--- config.mk ---
export PLATFORM = asap7
export DESIGN_NAME = i2c_target
export DESIGN_NICKNAME = d
export VERILOG_FILES = /design/src/rtl/i2c_target.sv
export SDC_FILE = /design/constraint.sdc
export NUM_CORES = 1
export LEC_CHECK = 0
export BUFFER_PORTS_ARGS = -buffer_cell BUFx2_ASAP7_75t_R
export CORE_AREA = 1 1 9.3 9.5
export CORNER = WC
export CTS_BUF_LIST = BUFx4_ASAP7_75t_R BUFx8_ASAP7_75t_R
export CTS_CLUSTER_DIAMETER = 15
export DETAILED_ROUTE_END_ITERATION = 10
export DIE_AREA = 0 0 10.3 10.5
export GPL_TIMING_DRIVEN = 0
export HOLD_SLACK_MARGIN = 8.0
export PLACE_DENSITY_LB_ADDON = 0.1
export SYNTH_ARGS = -nofsm -noshare
export SYNTH_HDL_FRONTEND = slang
export SYNTH_SLANG_ARGS = --single-unit
export TNS_END_PERCENT = 10
--- constraint.sdc ---
# times in ps, capacitances in fF
create_clock -name clk -period 700 [get_ports clk]
set_clock_uncertainty 20 [all_clocks]
set_input_delay 70 -clock clk [delete_from_list [all_inputs] [get_ports clk]]
set_output_delay 70 -clock clk [all_outputs]
set_load 2 [all_outputs]
--- src/rtl/i2c_target.sv ---
// I2C target (slave) responder: single 7-bit address, byte-stream receive strobe and fetch-handshake transmit.
// Latency: pad-to-filtered level is 2 sync + FILT_LEN samples; SDA drive changes the cycle after a filtered SCL fall.
// Backpressure: none; every written byte is ACKed and tx_data must be valid on the tx_req cycle.
//
// Ports:
//   clk, rst            system clock, asynchronous active-high reset
//   scl_in, sda_in      asynchronous pad levels
//   sda_oe              1 = pull SDA low (open drain)
//   rx_data, rx_valid   last byte written by the master, one-cycle strobe
//   tx_data, tx_req     read byte, sampled on the cycle tx_req is high
//   busy                address matched, until STOP or mismatch
//   nack_seen           one-cycle strobe, master NACKed a read byte
module i2c_target #(
    parameter logic [6:0] SLV_ADDR = 7'h42,
    parameter int         FILT_LEN = 3      // must be >= 2
) (
    input  logic       clk,
    input  logic       rst,
    input  logic       scl_in,
    input  logic       sda_in,
    output logic       sda_oe,
    output logic [7:0] rx_data,
    output logic       rx_valid,
    input  logic [7:0] tx_data,
    output logic       tx_req,
    output logic       busy,
    output logic       nack_seen
);

    typedef enum logic [2:0] {
        IDLE, ADDR, ADDR_ACK, RX_BYTE, RX_ACK, TX_BYTE, TX_ACK, WAIT_STOP
    } state_t;

    localparam int ARM_CYC = FILT_LEN + 2;
    localparam int ARM_W   = $clog2(ARM_CYC + 1);

    // ------------------------------------------------------------------
    // Input conditioning
    // ------------------------------------------------------------------
    logic [1:0]          scl_sync, sda_sync;
    logic [FILT_LEN-1:0] scl_hist, sda_hist;
    logic                scl_f, sda_f, scl_prev, sda_prev;
    logic [ARM_W-1:0]    arm_cnt;
    logic                armed;

    always_ff @(posedge clk or posedge rst) begin
        if (rst) begin
            scl_sync <= 2'b11;
            sda_sync <= 2'b11;
            scl_hist <= '1;
            sda_hist <= '1;
            scl_f    <= 1'b1;
            sda_f    <= 1'b1;
            scl_prev <= 1'b1;
            sda_prev <= 1'b1;
            arm_cnt  <= '0;
            armed    <= 1'b0;
        end else begin
            scl_sync <= {scl_sync[0], scl_in};
            sda_sync <= {sda_sync[0], sda_in};
            scl_hist <= {scl_hist[FILT_LEN-2:0], scl_sync[1]};
            sda_hist <= {sda_hist[FILT_LEN-2:0], sda_sync[1]};
            if (&scl_hist)       scl_f <= 1'b1;
            else if (~|scl_hist) scl_f <= 1'b0;
            if (&sda_hist)       sda_f <= 1'b1;
            else if (~|sda_hist) sda_f <= 1'b0;
            scl_prev <= scl_f;
            sda_prev <= sda_f;
            // The filter comes out of reset assuming an idle-high bus; hold off
            // edge detection until real pad levels have flushed through, so a
            // bus that is low at reset release never looks like a START.
            if (!armed) begin
                arm_cnt <= arm_cnt + 1'b1;
                if (arm_cnt == ARM_W'(ARM_CYC)) armed <= 1'b1;
            end
        end
    end

    logic scl_rise, scl_fall, start_det, stop_det;

    assign scl_rise  = armed & scl_f & ~scl_prev;
    assign scl_fall  = armed & ~scl_f & scl_prev;
    // While we pull SDA low, any SDA transition is our own doing, not framing.
    assign start_det = armed & ~sda_oe & scl_f & scl_prev & sda_prev & ~sda_f;
    assign stop_det  = armed & ~sda_oe & scl_f & scl_prev & ~sda_prev & sda_f;

    // ------------------------------------------------------------------
    // Protocol FSM
    // ------------------------------------------------------------------
    state_t      state, state_nxt;
    logic [2:0]  bit_cnt, bit_cnt_nxt;
    logic [7:0]  shreg, shreg_nxt;
    logic        rw, rw_nxt;
    logic        sda_oe_nxt, rx_valid_nxt, busy_nxt, nack_seen_nxt;
    logic [7:0]  rx_data_nxt;
    logic [7:0]  byte_in;

    assign byte_in = {shreg[6:0], sda_f};

    always_ff @(posedge clk or posedge rst) begin
        if (rst) begin
            state     <= IDLE;
            bit_cnt   <= 3'd0;
            shreg     <= 8'h00;
            rw        <= 1'b0;
            sda_oe    <= 1'b0;
            rx_data   <= 8'h00;
            rx_valid  <= 1'b0;
            busy      <= 1'b0;
            nack_seen <= 1'b0;
        end else begin
            state     <= state_nxt;
            bit_cnt   <= bit_cnt_nxt;
            shreg     <= shreg_nxt;
            rw        <= rw_nxt;
            sda_oe    <= sda_oe_nxt;
            rx_data   <= rx_data_nxt;
            rx_valid  <= rx_valid_nxt;
            busy      <= busy_nxt;
            nack_seen <= nack_seen_nxt;
        end
    end

    always_comb begin
        state_nxt     = state;
        bit_cnt_nxt   = bit_cnt;
        shreg_nxt     = shreg;
        rw_nxt        = rw;
        sda_oe_nxt    = sda_oe;
        rx_data_nxt   = rx_data;
        rx_valid_nxt  = 1'b0;
        busy_nxt      = busy;
        nack_seen_nxt = 1'b0;
        tx_req        = 1'b0;

        if (stop_det) begin
            state_nxt   = IDLE;
            sda_oe_nxt  = 1'b0;
            busy_nxt    = 1'b0;
            bit_cnt_nxt = 3'd0;
        end else if (start_det) begin
            // busy is left alone: it is re-decided by the next address byte.
            state_nxt   = ADDR;
            sda_oe_nxt  = 1'b0;
            bit_cnt_nxt = 3'd0;
        end else begin
            case (state)
                IDLE: ;
                ADDR: begin
                    if (scl_rise) begin
                        shreg_nxt   = byte_in;
                        bit_cnt_nxt = bit_cnt + 3'd1;
                        if (bit_cnt == 3'd7) begin
                            if (byte_in[7:1] == SLV_ADDR) begin
                                state_nxt = ADDR_ACK;
                                busy_nxt  = 1'b1;
                                rw_nxt    = byte_in[0];
                            end else begin
                                state_nxt = IDLE;
                                busy_nxt  = 1'b0;
                            end
                        end
                    end
                end
                ADDR_ACK, RX_ACK: begin
                    // sda_oe doubles as the ACK-slot phase: the first SCL fall
                    // starts the drive, the second one ends the ACK clock.
                    if (scl_fall) begin
                        if (!sda_oe) begin
                            sda_oe_nxt = 1'b1;
                        end else begin
                            sda_oe_nxt  = 1'b0;
                            bit_cnt_nxt = 3'd0;
                            if (state == ADDR_ACK && rw) begin
                                tx_req     = 1'b1;
                                shreg_nxt  = tx_data;
                                sda_oe_nxt = ~tx_data[7];
                                state_nxt  = TX_BYTE;
                            end else begin
                                state_nxt = RX_BYTE;
                            end
                        end
                    end
                end
                RX_BYTE: begin
                    if (scl_rise) begin
                        shreg_nxt   = byte_in;
                        bit_cnt_nxt = bit_cnt + 3'd1;
                        if (bit_cnt == 3'd7) begin
                            rx_data_nxt  = byte_in;
                            rx_valid_nxt = 1'b1;
                            state_nxt    = RX_ACK;
                        end
                    end
                end
                TX_BYTE: begin
                    // The MSB is already on the wire; each fall moves to the
                    // next bit, and the eighth fall hands SDA to the master.
                    if (scl_fall) begin
                        if (bit_cnt == 3'd7) begin
                            sda_oe_nxt  = 1'b0;
                            bit_cnt_nxt = 3'd0;
                            state_nxt   = TX_ACK;
                        end else begin
                            shreg_nxt   = {shreg[6:0], 1'b0};
                            sda_oe_nxt  = ~shreg[6];
                            bit_cnt_nxt = bit_cnt + 3'd1;
                        end
                    end
                end
                TX_ACK: begin
                    // A NACK leaves on the rise, so any fall seen here follows an ACK.
                    if (scl_rise && sda_f) begin
                        nack_seen_nxt = 1'b1;
                        sda_oe_nxt    = 1'b0;
                        state_nxt     = WAIT_STOP;
                    end else if (scl_fall) begin
                        tx_req      = 1'b1;
                        shreg_nxt   = tx_data;
                        sda_oe_nxt  = ~tx_data[7];
                        bit_cnt_nxt = 3'd0;
                        state_nxt   = TX_BYTE;
                    end
                end
                WAIT_STOP: ;
                default: state_nxt = IDLE;
            endcase
        end
    end

endmodule

==> impl_metrics.toml, run 1 <==
[synth]
ys_ff_latch = 44
ys_warn_count = 1
syn_area_um2 = 32.8
yosysUniqueCellTypes = 32
synth_area_per_cell_um2 = 0.147
synth_flop_cell = "DFFASRHQNx1"
ys_seq_area_share_pct = 50.8
synthArstFlopShare_pct = 100
yosysTopAreaCellShare_pct = 50.8
synth.area.top_cells = "DFFASRHQNx1 (51%), OA21x2 (8.7%), NAND2x1 (5.6%)"
ys_top_cells_by_count = "DFFASRHQNx1 (44), INVx1 (34), OA21x2 (28), NAND2x1 (21), NOR2x1 (14)"
synth_top_area_cell = "DFFASRHQNx1"
postSynthCellCount = 224
yosysMostFrequentCell = "DFFASRHQNx1"

[cts]
cts_root_buf = "BUFx4"
path_clk_slew_ps = 40
cts_made_buffers = 5
cts.sinks = 44
ctsResizeCount = 0
htree_levels = 2
clock_latency_ps = 84
cts_tree = "done"
clock_path_buffers = 2

[run_status]
status = "completed"

[grt]
grt_use_total_pct = 6.80
grt_pass1_wl_um = 955
grt-ovfl-total = 0
grt_max_degree = 19
grt_pass1_vias = 2151

[finish]
multiInputGateArea_um2 = 13.7
drive_gt1_share_pct = 32.2
final_nets = 318
syn_to_final_growth_pct = 22.0
regArea_um2 = 16.7
n_fill_cell = 397
antenna_cells = 0

[floorplanning]
die_h_um = 10.5
initial_utilization_pct = 47.5
rows = 31
ioPinCount = 25
dieArea_um2 = 108
dieWidth_um = 10.3
coreArea_um2 = 69.2

[routing]
finalWirelength_um = 570
drc = 0
viasPerCell = 5.91
firstDrtPassIters = 3
antenna_left = 0
num_vias = 2179
dr.first_iter.drc_count = 14
wl_per_cell_um = 1.54

[power_and_ir_drop]
seqPwrFrac_pct = 32.3
power_density_nw_per_um2 = 5930
combPwrFrac_pct = 53.1
swShare_pct = 39.1
p_clk_share_pct = 14.6
p_switching_uw = 93.0
power.internal_uw = 144
vdd_drop_max_mv = 2.02
p_leak_nw = 381

[critical_path]
path_max_fanout = 10
cp.required_ps = 736
critPathKind = "flop to flop"
worstPathArrival_ps = 586
crit_path_start_kind = "flop"
reg2regPathDepth = 9
r2r_setup_slack_ps = 150
reg2reg_from = "state[2]"
r2r_end = "shreg[1]"
end_kind = "flop"

[job]
drv_cap = 0

[sta]
slew-limit-headroom_pct = 68.1
final_hold_viol_count = 0
fin_tns_setup_ps = 0
period_needed_ps = 550
final-setup-viol-count = 0
rsz0062_at_grt = "false"
tightest_slew_ps = 102
slew_violations = 0
holdWs_ps = 14.1
clock.fmax_ghz = 1.82
fin_crit_sh_pct = 78.6

[placement]
port_buffers = 24
gp_congestion = 0.560
hpwl_um = 431

[hold_path]
min_path_type = "input port to flop"
min_from = "scl_in"
hold_depth = 3
holdPathEnd = "scl_sync[0]"
-- routing by layer --
| layer | routed length [um] | share of wire [%] | global-route usage [%] |
|---|---|---|---|
| M4 | 41 | 7.2 | 2.28 |
| M2 | 223 | 39 | 14.5 |
| M3 | 291 | 51 | 14.3 |
| M6 | 0 | 0 | 0 |
| M5 | 13 | 2.3 | 1.91 |
| M7 | 0 | 0 | 0 |
-- timing repair --
action                                 4_1_cts  5_1_grt
hold buffers                                 6        0
endpoints found under the hold margin       12        0
setup buffers                                0        0
-- worst max-delay path by stage --
stage | from | end | slack, ps | cells after the start
3_5_place_dp | state[2] | shreg[6] | 157 | 9
6_report | state[2] | shreg[1] | 150 | 9
3_3_place_gp | state[2] | shreg[1] | 157 | 9
2_1_floorplan | state[2] | shreg[0] | 184 | 9
5_1_grt | state[2] | shreg[0] | 132 | 9
4_1_cts | state[2] | shreg[1] | 150 | 9
-- logic make-up after synthesis --
family	synth area share, %
compound gates	19.4
xor+xnor	2.44
buf+inv	7.50
flops	50.8
other cells	0.133
simple gates	19.8
-- final cells by class --
class | instances | share of cell area (%)
plain buffers | 8 | 2.15
clock inverters | 2 | 0.437
multi-input cells | 135 | 34.1
flip-flops and latches | 44 | 41.6
well taps | 62 | 4.51
repair buffers | 32 | 6.62
clock buffers | 6 | 1.71
tie cells | 44 | 4.80
inverters | 36 | 4.04
-- layout by cell type (no fill, tap or decap), drive strengths merged --
| cell | count |
|---|---|
| INV | 38 |
| BUF | 46 |
| AND5 | 1 |
| OA31 | 1 |
| AOI21 | 5 |
| AO32 | 4 |
| OA211 | 2 |
| XOR2 | 3 |
| NOR2 | 14 |
| OA21 | 28 |
| OR2 | 2 |
| AO22 | 1 |
| AND2 | 8 |
| AND4 | 5 |
| DFFASRHQN | 44 |
| AOI211 | 1 |
| AND3 | 7 |
| NAND2 | 22 |
| OAI22 | 1 |
| OR4 | 5 |
| OAI21 | 3 |
| TIEHI | 44 |
| OR3 | 5 |
| XNOR2 | 2 |
| OR5 | 2 |
| AO21 | 12 |
| OA22 | 1 |
-- sequential cells by signal, summed over array words and instances, names as in the netlist --
register   cells
arm_cnt        3
armed          1
bit_cnt        3
busy           1
nack_seen      1
rw             1
rx_data        8
rx_valid       1
scl_f          1
scl_hist       3
scl_prev       1
scl_sync       2
sda_f          1
sda_hist       3
sda_oe         1
sda_prev       1
sda_sync       2
shreg          7
state          3
-- power by group through the flow --
stage / sequential, mW / clock, mW / combinational [mW]
CTS: 0.0767 / 0.0350 / 0.127
detailed placement: 0.0781 / 0 / 0.126
floorplan: 0.0760 / 0 / 0.112
global placement: 0.0782 / 0 / 0.124
global route: 0.0776 / 0.0366 / 0.132
finish: 0.0767 / 0.0347 / 0.126
-- worst max-delay path: stages (launching register included) --
cell	delay, ps
DFFASRHQNx1	116
BUFx3	58
NAND2x2	33
OAI21x1	25
AO32x1	69
OR5x1	82
BUFx6f	38
BUFx12f	30
NAND2x1	15
OA21x2	35
-- metrics by stage --
stage          total power, mW  utilization, %  instances  setup WS (ps)  instance area (um^2)
2_1_floorplan            0.188               -        267            184                  34.7
3_3_place_gp             0.202            55.4        353            157                  38.3
3_5_place_dp             0.204            56.1        355            157                  38.8
4_1_cts                  0.238            57.9        369            150                  40.1
5_1_grt                  0.247            57.9        369            132                  40.1
6_report                 0.238            57.9        369            150                  40.1
Note: power is estimated with default switching activity, not from simulation.
==> run 2: changes to the inputs <==
==> constraint.sdc (replaced) <==
# times in ps, capacitances in fF
create_clock -name clk -period 460 [get_ports clk]
set_clock_uncertainty 20 [all_clocks]
set_input_delay 46 -clock clk [delete_from_list [all_inputs] [get_ports clk]]
set_output_delay 46 -clock clk [all_outputs]
set_load 2 [all_outputs]
==> run 2 against run 1 <==
  * The flow now finishes with violations (setup timing)
  * Critical path type unchanged
  * Routed wire length up 5.8%
  * Via count up 7.4%
  * Combinational power up 80%
  * First-iteration DRC count up 79%
  * Critical path depth down 2
  * Clock power up 45%
  * Core utilization up 4.3 points
  * Critical endpoint is now shreg[5]
==> impl_metrics.toml, run 2 (synthesis results as in run 1) <==
[run_status]
status = "complete, but fails checks"
violations = "setup timing"

[sta]
slew_violations = 0
tightest_slew_ps = 99.7
period_needed_ps = 506
rsz0062_at_grt = "true"
final_hold_viol_count = 0
clock.fmax_ghz = 1.98
final-setup-viol-count = 15
slew-limit-headroom_pct = 68.9
finalWorstSetupSlack_ps = -45.6
fin_crit_sh_pct = 110

[finish]
drive_gt1_share_pct = 39.6
syn_to_final_growth_pct = 31.1
antenna_cells = 0
fin_util_pct = 62.3
largest_register_ffs = 8
final_common_cell = "BUFx2"
mostFrequentLayoutCells = "BUFx2 (58), DFFASRHQNx1 (44), TIEHIx1 (44)"
top_regs = "rx_data (8), shreg (7)"
final_nets = 349
regMostFlops = "rx_data"

[power_and_ir_drop]
p_clk_share_pct = 12.8
swShare_pct = 39.1
p_leak_nw = 439
combPwrFrac_pct = 57.7
power.internal_uw = 239
seqPwrFrac_pct = 29.5
p_switching_uw = 154
power_density_nw_per_um2 = 9140
vdd_drop_max_mv = 2.80

[critical_path]
cp.required_ps = 497
end_kind = "flop"
critPathKind = "flop to flop"
crit_path_start_kind = "flop"
worstPathArrival_ps = 542
path_max_fanout = 5
r2r_setup_slack_ps = -46

[floorplanning]
initial_utilization_pct = 47.5
dieArea_um2 = 108
ioPinCount = 25
die_h_um = 10.5
rows = 31
dieWidth_um = 10.3
coreArea_um2 = 69.2

[placement]
port_buffers = 24
hpwl_um = 423
dpl_worst_slack_ps = -68.6
gp_congestion = 0.568

[routing]
antenna_left = 0
wl_per_cell_um = 1.51
finalWirelength_um = 603
num_vias = 2340
drc = 0
viasPerCell = 5.85
firstDrtPassIters = 2
dr.first_iter.drc_count = 25

[cts]
cts_made_buffers = 5
cts_root_buf = "BUFx4"
path_clk_slew_ps = 43
cts.sinks = 44
clock_path_buffers = 2
clock_latency_ps = 83
cts_tree = "done"
htree_levels = 2

[grt]
grtUsagem2_pct = 15.8
grt-ovfl-total = 0
grt_max_degree = 19
grt_pass1_vias = 2295
m3_usage_pct = 14.7
grt_pass1_wl_um = 1010
gr-usage-m4_pct = 2.24
grt_use_total_pct = 7.15
busiest_layer = "M2"

[job]
drv_cap = 0

[hold_path]
min_path_type = "input port to flop"
-- run 2: cell count changes in the layout (fill, tap and decap cells not counted), moves of 2 or more --
cell,before,now
BUFx6f,1,5
NAND2x2,1,3
BUFx12f,1,3
NAND2x1,21,19
BUFx2,35,58
BUFx3,1,4
-- run 2: metrics by stage --
step / power, mW / instances / cell area [um^2] / hold slack, ps / TNS (ps)
global route: 0.407 / 400 / 43.1 / 12.4 / -505
global placement: 0.309 / 353 / 38.3 / 32.9 / -780
finish: 0.393 / 400 / 43.1 / 15.2 / -372
detailed placement: 0.311 / 355 / 38.9 / 32.9 / -585
floorplan: 0.287 / 267 / 34.8 / 7.14 / -220
CTS: 0.380 / 397 / 42.3 / 13.0 / -311
-- run 2: power groups by stage --
stage                     Sequential (mW)  Clock, mW  Combinational, mW
after CTS                           0.115     0.0513              0.214
after floorplan                     0.116          0              0.171
after global placement              0.119          0              0.190
after detailed placement            0.119          0              0.192
final                               0.116     0.0504              0.227
after global routing                0.117     0.0531              0.237
-- run 2: timing repair --
item,in CTS,in global routing
resized for setup,3,12
hold buffers,17,0
setup endpoints to repair,21,22
hold endpoints to repair,30,0
setup buffers,17,3
pin swaps,6,5
-- run 2: worst paths after layout --
path                        startpoint          end  cells after the start
max                              armed     shreg[5]                      7
min                             sda_in  sda_sync[0]                      4
max reg2reg                      armed     shreg[5]                      7
min reg2reg                scl_sync[0]  scl_sync[1]                      1
max in group asynchronous          rst     scl_prev                      6
min in group asynchronous          rst     sda_prev                      5
-- run 2: area by class of cell --
| cell class | instances | area, um^2 |
|---|---|---|
| Sequential cell | 44 | 16.7 |
| Buffer | 8 | 1.11 |
| Tie cell | 44 | 1.92 |
| Fill cell | 383 | 26.1 |
| Clock inverter | 3 | 0.277 |
| Timing Repair Buffer | 63 | 5.22 |
| Clock buffer | 5 | 0.510 |
| Tap cell | 62 | 1.81 |
| Inverter | 36 | 1.62 |
| Multi-Input combinational cell | 135 | 13.9 |
-- run 2: worst max-delay path: stages, from the launching register on --
cell	delay (ps)
DFFASRHQNx1	125
OR5x1	84
AO32x1	56
OR5x1	78
BUFx6f	36
BUFx6f	28
NAND2x1	14
OA21x2	36
-- run 2: per-layer routing --
| metal | vias to the layer above | routed length [um] |
|---|---|---|
| M1 | 923 | - |
| M2 | 1271 | 231 |
| M3 | 126 | 303 |
| M4 | 20 | 46 |
| M5 | 0 | 21 |
| M6 | 0 | 0 |
| M7 | - | 0 |
